==> src/rtl/led_sequencer.sv <==
// led_sequencer: steps an 8-bit LED pattern on rising edges of a selectable slow clock
module led_sequencer (
   input  logic        CLOCK_50,
   input  logic        reset,
   input  logic        C025Hz,
   input  logic        C05Hz,
   input  logic        C1Hz,
   input  logic        C2Hz,
   input  logic [1:0]  speed_sel,
   input  logic [1:0]  mode,
   input  logic        run,
   output logic [7:0]  leds,
   output logic        step_pulse,
   output logic [15:0] step_count,
   output logic [1:0]  state_o
);
   typedef enum logic [1:0] {IDLE = 2'b00, RUN = 2'b01, PAUSE = 2'b10} state_t;
   state_t      state_q, state_d;
   logic [1:0]  sel_q, mode_q;
   logic [3:0]  srcs;
   logic        src, src_q, hold_q, tick;
   logic        dir_q, dir_d, nxt_dir, pulse_q, pulse_d;
   logic [7:0]  leds_q, leds_d, nxt;
   logic [15:0] cnt_q, cnt_d;

   function automatic logic [7:0] seed(input logic [1:0] m);
      return m == 2'b01 ? 8'h80 : m == 2'b11 ? 8'h00 : 8'h01;
   endfunction

   assign srcs       = {C2Hz, C1Hz, C05Hz, C025Hz};
   assign src        = srcs[sel_q];
   // hold_q masks the edge after a speed change (and the first edge after reset) so src_q
   // always reflects a real sample of the currently selected source before a tick can fire
   assign tick       = src & ~src_q & ~hold_q & (speed_sel == sel_q);
   assign leds       = leds_q;
   assign step_pulse = pulse_q;
   assign step_count = cnt_q;
   assign state_o    = state_q;

   // next pattern for one step; dir 0 = left, 1 = right; illegal one-hot patterns reseed
   always_comb begin
      nxt     = ~leds_q;
      nxt_dir = dir_q;
      if (mode_q != 2'b11 && !$onehot(leds_q)) begin
         nxt     = seed(mode_q);
         nxt_dir = 1'b0;
      end else if (mode_q == 2'b00) begin
         nxt = {leds_q[6:0], leds_q[7]};
      end else if (mode_q == 2'b01) begin
         nxt = {leds_q[0], leds_q[7:1]};
      end else if (mode_q == 2'b10) begin
         nxt     = !dir_q ? (leds_q[7] ? 8'h40 : leds_q << 1) : (leds_q[0] ? 8'h02 : leds_q >> 1);
         nxt_dir = !dir_q ? leds_q[7] : !leds_q[0];
      end
   end

   // sequencer FSM: load on start, reload on mode change, step on tick while running
   always_comb begin
      state_d = state_q;
      leds_d  = leds_q;
      dir_d   = dir_q;
      cnt_d   = cnt_q;
      pulse_d = 1'b0;
      case (state_q)
         IDLE: if (run) begin
            state_d = RUN;
            leds_d  = seed(mode_q);
            dir_d   = 1'b0;
            cnt_d   = 16'h0000;
         end
         RUN: if (!run) begin
            state_d = PAUSE;
         end else if (mode != mode_q) begin
            leds_d = seed(mode);
            dir_d  = 1'b0;
            cnt_d  = 16'h0000;
         end else if (tick) begin
            leds_d  = nxt;
            dir_d   = nxt_dir;
            cnt_d   = cnt_q + 16'h0001;
            pulse_d = 1'b1;
         end
         PAUSE: if (run) state_d = RUN;
         default: state_d = IDLE;
      endcase
   end

   // state registers with asynchronous reset
   always_ff @(posedge CLOCK_50 or posedge reset) begin
      if (reset) begin
         state_q <= IDLE;
         sel_q   <= 2'b00;
         mode_q  <= 2'b00;
         src_q   <= 1'b0;
         hold_q  <= 1'b1;
         leds_q  <= 8'h00;
         dir_q   <= 1'b0;
         cnt_q   <= 16'h0000;
         pulse_q <= 1'b0;
      end else begin
         state_q <= state_d;
         sel_q   <= speed_sel;
         mode_q  <= mode;
         src_q   <= src;
         hold_q  <= speed_sel != sel_q;
         leds_q  <= leds_d;
         dir_q   <= dir_d;
         cnt_q   <= cnt_d;
         pulse_q <= pulse_d;
      end
   end
endmodule

==> config.mk <==
export PLATFORM = ihp-sg13g2
export DESIGN_NAME = led_sequencer
export DESIGN_NICKNAME = d
export VERILOG_FILES = /design/src/rtl/led_sequencer.sv
export SDC_FILE = /design/constraint.sdc
export NUM_CORES = 1
export LEC_CHECK = 0
export BUFFER_PORTS_ARGS = -buffer_cell sg13g2_buf_2
export CAP_MARGIN = 15
export CORE_MARGIN = 25
export CORE_UTILIZATION = 40
export CTS_CLUSTER_DIAMETER = 40
export DETAILED_ROUTE_END_ITERATION = 10
export PLACE_DENSITY_LB_ADDON = 0.12
export SYNTH_ARGS = -nofsm -noshare
export SYNTH_HDL_FRONTEND = slang
export SYNTH_SLANG_ARGS = --single-unit
==> constraint.sdc <==
create_clock -name CLOCK_50 -period 4.46 [get_ports CLOCK_50]
set_clock_uncertainty 0.15 [all_clocks]
set_input_delay 0.892 -clock CLOCK_50 [delete_from_list [all_inputs] [get_ports CLOCK_50]]
set_output_delay 0.892 -clock CLOCK_50 [all_outputs]
set_load 0.05 [all_outputs]
==> reports/qor.txt, run 1 <==
Yosys warnings: 1
CTS tree: built
P per Cell Area: 158 nW/um^2
DRC errors left: 0
Hold_ws: 0.170 ns
Synth top area cells: dfrbpq_1 45%, nand2_1 5.4%, nor2_1 5.2%, o21ai_1 4.8%, xnor2_1 4.3%
Tap Count: 0
Leakage: 316 nW
Die X: 147 microns
Fmax: 413 MHz
Syn Nets: 247
Share of layout cells above drive strength 1: 20.3%
Yosys top cell by area: dfrbpq_1
Average instance area after synthesis: 15.9 sq um
CTS buffer count: 9
Synth cell types: 32
Register area: 1670 sq um
Routed via count: 1,803
Maximum fanout along the worst path: 8
Core box area: 9070 sq um
# diodes: 0
Initial DRC Count: 151
Fin. Hold Viols: 0
Layout Nets: 302
Status: finished clean
FP Rows: 25
Total gr overflow: 0
Initial antenna violation count: 0
Synth cell count leaders: 34 x dfrbpq_1, 28 x nand2_1, 27 x nor2_1
Max-fanout violation count: 0
Multi-input logic area: 1850 sq um
Max transition margin: 82.0%
CP Class: in -> reg
H-Tree Depth: 3
CTS max path bufs: 2
Cell Area, Synth: 3740 sq um
Mapped Cells: 236
PnR Total Power: 666 uW
Worst-margin pin slew: 0.453 ns
Predominant post-synthesis flop cell: dfrbpq_1
Setup crit end kind: register
Routability Congestion: 0.482
Number of global-route vias before repair: 1,957
Placed Area: 4050 sq um
Latest clock arrival within the worst-skew pair: 0.22 ns
Setup TNS: 0 ns
Area share of the largest cell type after synthesis: 44.5%
Clock-pin slew on the worst setup and hold paths: 0.04 ns
Chip height: 147 microns
Dominant cell by count in the synthesized netlist: dfrbpq_1
Post-synthesis sequential area ratio: 44.5%
TritonCTS sink count: 34
Routed len/inst: 25.1 microns
Clock root cell: buf_4
Final period util: 54.2%
Cts hold-fix bufs: 0
Pre-antenna DRT Iters: 4
GRT Overall Usage: 5.12%
Max-cap violations: 0
Post-route ant nets: 0
CP required: 4.42 ns
Routed WL: 7400 microns
RSZ-0062 raised after global routing: false
# IOs: 38
Setup Fix Bufs, Post-CTS: 0
Fillers: 572
Flop-to-flop setup slack: 2.55 ns
Die ar.: 21,500 sq um
CP arrival: 2.38 ns
# setup viols final: 0
Initial Utilization: 41.2%
Cts repair resizes: 0
Final min period: 2.42 ns
Worst hold path class: reg -> reg
Largest net degree at the start of global routing: 9
Max VDD drop: 0.00116 V
Worst Setup Start Kind: input port
Final Slew Violations: 0
Yosys reg bits: 34
Area grow syn2layout: 12.7%
First-pass GRT wire length: 12,400 microns
Via density: 6.11
Design area: 4210 sq um
Final HPWL DP: 5720 microns
Port buffer count: 37
-- cell usage in the layout (no fill, tap or decap), drive strengths merged, types with 9 or more instances in the layout --
cell type	n
nand2	28
o21ai	20
a21oi	17
nand3	12
dfrbpq	34
buf	64
nor2	28
xor2	9
nor3	12
inv	19
xnor2	11
-- kinds of logic after synthesis --
| logic type | after synthesis | share of synthesized area [%] |
|---|---|---|
| XOR/XNOR | 20 | 7.76 |
| flip-flops | 34 | 44.5 |
| multiplexers | 3 | 1.99 |
| AO/OA/AOI/OAI | 47 | 12.8 |
| buffers and inverters | 24 | 6.06 |
| AND/OR/NAND/NOR | 108 | 26.9 |
-- metal layers --
metal	share of wire (%)	vias to the layer above	track usage, %	wire length (microns)
Metal1	-	949	-	-
Metal5	0	-	0	0
Metal4	1.2	0	0	86
Metal2	55	835	13.1	4110
Metal3	43	19	7.93	3210
-- final timing paths --
check,start,to,cells after the start
setup / recovery,mode[1],dir_q,10
hold / removal,step_count[10],step_count[10],2
setup reg to reg,mode_q[1],dir_q,9
hold reg to reg,step_count[10],step_count[10],2
max in group asynchronous,reset,step_count[4],4
min in group asynchronous,reset,step_count[13],2
-- registers in the layout, indices dropped and copies added (netlist names) --
| name | flops |
|---|---|
| dir_q | 1 |
| leds | 8 |
| step_pulse | 1 |
| mode_q | 2 |
| state_o | 2 |
| src_q | 1 |
| hold_q | 1 |
| sel_q | 2 |
| step_count | 16 |
-- where the power goes --
part / internal [mW] / total, mW / switching (mW)
Sequential: 0.421 / 0.427 / 0.00585
Clock: 0.0779 / 0.154 / 0.0762
Combinational: 0.0277 / 0.0846 / 0.0569
-- final cells by class --
type	instances	share of cell area, %
sequential	34	39.5
clock buffer	9	3.10
multi-input combinational	178	43.9
clock inverter	6	0.775
timing repair buffer	55	11.1
inverter	13	1.68
-- metrics by stage --
| step | setup slack [ns] | utilization [%] | cells |
|---|---|---|---|
| 6_report | 2.04 | 46.5 | 295 |
| 5_1_grt | 1.93 | 46.5 | 295 |
| 4_1_cts | 2.04 | 46.5 | 295 |
| 3_5_place_dp | 1.80 | 44.7 | 280 |
| 3_3_place_gp | 1.86 | 44.7 | 280 |
| 2_1_floorplan | 2.41 | - | 236 |
-- critical path, stage by stage --
cell and delay [ns]:
buf_2 0.07, xor2_1 0.12, nor3_1 0.28, a21o_1 0.19
buf_1 0.16, buf_1 0.24, buf_1 0.22, nor3_2 0.07
nand3_1 0.05, nand3_1 0.08
(Power assumes the default switching activity.)
==> run 2, diff against run 1 <==
- clock period: 4.46 -> 2.36 ns (I/O delays scaled with it)
==> run 2 against run 1 <==
Via count fell by 2.7%. Clock power rose by 91%. Combinational power rose by 84%. Sequential share of layout area fell by 0.20 points. First-iteration DRC count fell by 25%. Clock-buffer cell count did not move. Largest cell class unchanged.
==> reports/qor.txt, run 2 (synthesized netlist as in run 1, its figures left out) <==
Status: finished clean
Critical path startpoint: C1Hz
Commonest non-fill, non-tap cell in the layout: buf_2
CP Class: in -> reg
Final HPWL DP: 5690 microns (-0.52%)
Worst r2r src: sel_q[0]
Setup crit end kind: register
Final period util: 72.0%
Clock root cell: buf_4
Worst Setup Start Kind: input port
Setup Fix Bufs, Post-CTS: 0 (unchanged)
Maximum fanout along the worst path: 7 (-1)
# diodes: 0 (unchanged)
Most frequent cells in the layout: 37 x buf_2, 34 x dfrbpq_1, 28 x nand2_1, 27 x nor2_1, 21 x buf_1
Final min period: 1.70 ns
FP Rows: 25 (unchanged)
H-Tree Depth: 3 (unchanged)
Total gr overflow: 0 (unchanged)
TritonCTS sink count: 34 (unchanged)
Share of layout cells above drive strength 1: 20.1% (-0.20 points)
DRC errors left: 0 (unchanged)
Die X: 147 microns (unchanged)
Largest net degree at the start of global routing: 9 (unchanged)
GRT Overall Usage: 4.93% (-0.19 points)
Latest clock arrival within the worst-skew pair: 0.23 ns (about the same)
CTS tree: built
Worst hold path class: reg -> reg
Via density: 5.89 (-3.7%)
Final WS setup: 0.662 ns (-1.38 ns)
Initial antenna violation count: 0 (unchanged)
CP arrival: 1.65 ns (-0.73 ns)
Routability Congestion: 0.477 (-1.0%)
CTS max path bufs: 2 (unchanged)
DP Worst Slack: 0.417 ns (-1.39 ns)
Reg-to-reg critical path endpoint: step_count[6]
Max VDD drop: 0.00243 V (+110%)
Initial Utilization: 41.2% (unchanged)
Final Slew Violations: 0 (unchanged)
Chip height: 147 microns (unchanged)
Post-route ant nets: 0 (unchanged)
CP required: 2.31 ns (-2.11 ns)
RSZ-0062 raised after global routing: false
Die ar.: 21,500 sq um (unchanged)
Tap Count: 0 (unchanged)
Post-Route Utilization: 46.7% (+0.24 points)
Core box area: 9070 sq um (unchanged)
Port buffer count: 37 (unchanged)
Max reg flops: 16 (unchanged)
PnR Total Power: 1.26 mW (+89%)
Cts repair resizes: 0 (unchanged)
Design area: 4240 sq um (+0.52%)
Placed instance count: 283 (+1.1%)
Non-Filler Instances: 298 (+1.0%)
Fmax: 589 MHz
Max-cap violations: 0 (unchanged)
Routed via count: 1,754 (-2.7%)
Routed len/inst: 24.6 microns (-1.9%)
First-pass GRT wire length: 11,900 microns (-4.4%)
Max-fanout violation count: 0 (unchanged)
CTS buffer count: 9 (unchanged)
Pre-antenna DRT Iters: 4 (unchanged)
Area grow syn2layout: 13.2%
Fin. Hold Viols: 0 (unchanged)
P per Cell Area: 297 nW/um^2 (+88%)
Clock-pin slew on the worst setup and hold paths: 0.04 ns (about the same)
Cts hold-fix bufs: 0 (unchanged)
Hold_ws: 0.163 ns (-0.00618 ns)
Routed WL: 7340 microns (-0.89%)
Initial DRC Count: 113 (-25%)
Placed Area: 4070 sq um (+0.54%)
Number of global-route vias before repair: 1,867 (-4.6%)
Max transition margin: 81.6% (-0.31 points)
Layout Nets: 305 (+0.99%)
# setup viols final: 0 (unchanged)
Worst Setup EP: step_count[6]
# IOs: 38 (unchanged)
Setup TNS: 0 ns (unchanged)
Reg2reg path depth: 7 (-2)
Leakage: 317 nW (+0.23%)
Flop-to-flop setup slack: 0.72 ns (-1.83 ns)
Worst-margin pin slew: 0.460 ns (+0.00772 ns)
## run 2: cell types whose count changed in the layout (fill, tap and decap cells not counted), sizes merged
cell,change
buf,+3
## run 2: critical path, cell delays in order
cell and delay, ns:
buf_2 0.05, mux4_1 0.16, nand4_1 0.21, a21o_1 0.21, buf_1 0.19, nor4_2 0.18
xnor2_1 0.13, nor2_1 0.04
## run 2: per-layer routing
| metal | GRT usage (%) | routed length [microns] |
|---|---|---|
| Metal3 | 7.16 | 2980 |
| Metal4 | 0 | 93 |
| Metal5 | 0 | 0 |
| Metal2 | 13.3 | 4260 |
## run 2: final cells by class
type                    instances  area, sq um
multi-input cells             178         1850
clock buffers                   9          131
fillers                       554         4840
flip-flops and latches         34         1670
clock inverters                 6         32.7
inverters                      13         70.8
repair buffers                 58          488
## run 2: how the worst min path moves through the flow
stage	startpoint	end	slack (ns)	cells past startpoint
2_1_floorplan	sel_q[1]	src_q	0.17	1
3_3_place_gp	step_count[10]	step_count[10]	0.16	2
3_5_place_dp	step_count[10]	step_count[10]	0.16	2
4_1_cts	step_count[10]	step_count[10]	0.17	2
5_1_grt	speed_sel[1]	sel_q[1]	0.16	1
6_report	step_count[10]	step_count[10]	0.16	2
## run 2: where the power goes
group          total [mW]  internal [mW]  switching, mW
Clock               0.294          0.147          0.147
Sequential          0.808          0.795         0.0130
Combinational       0.156         0.0530          0.103
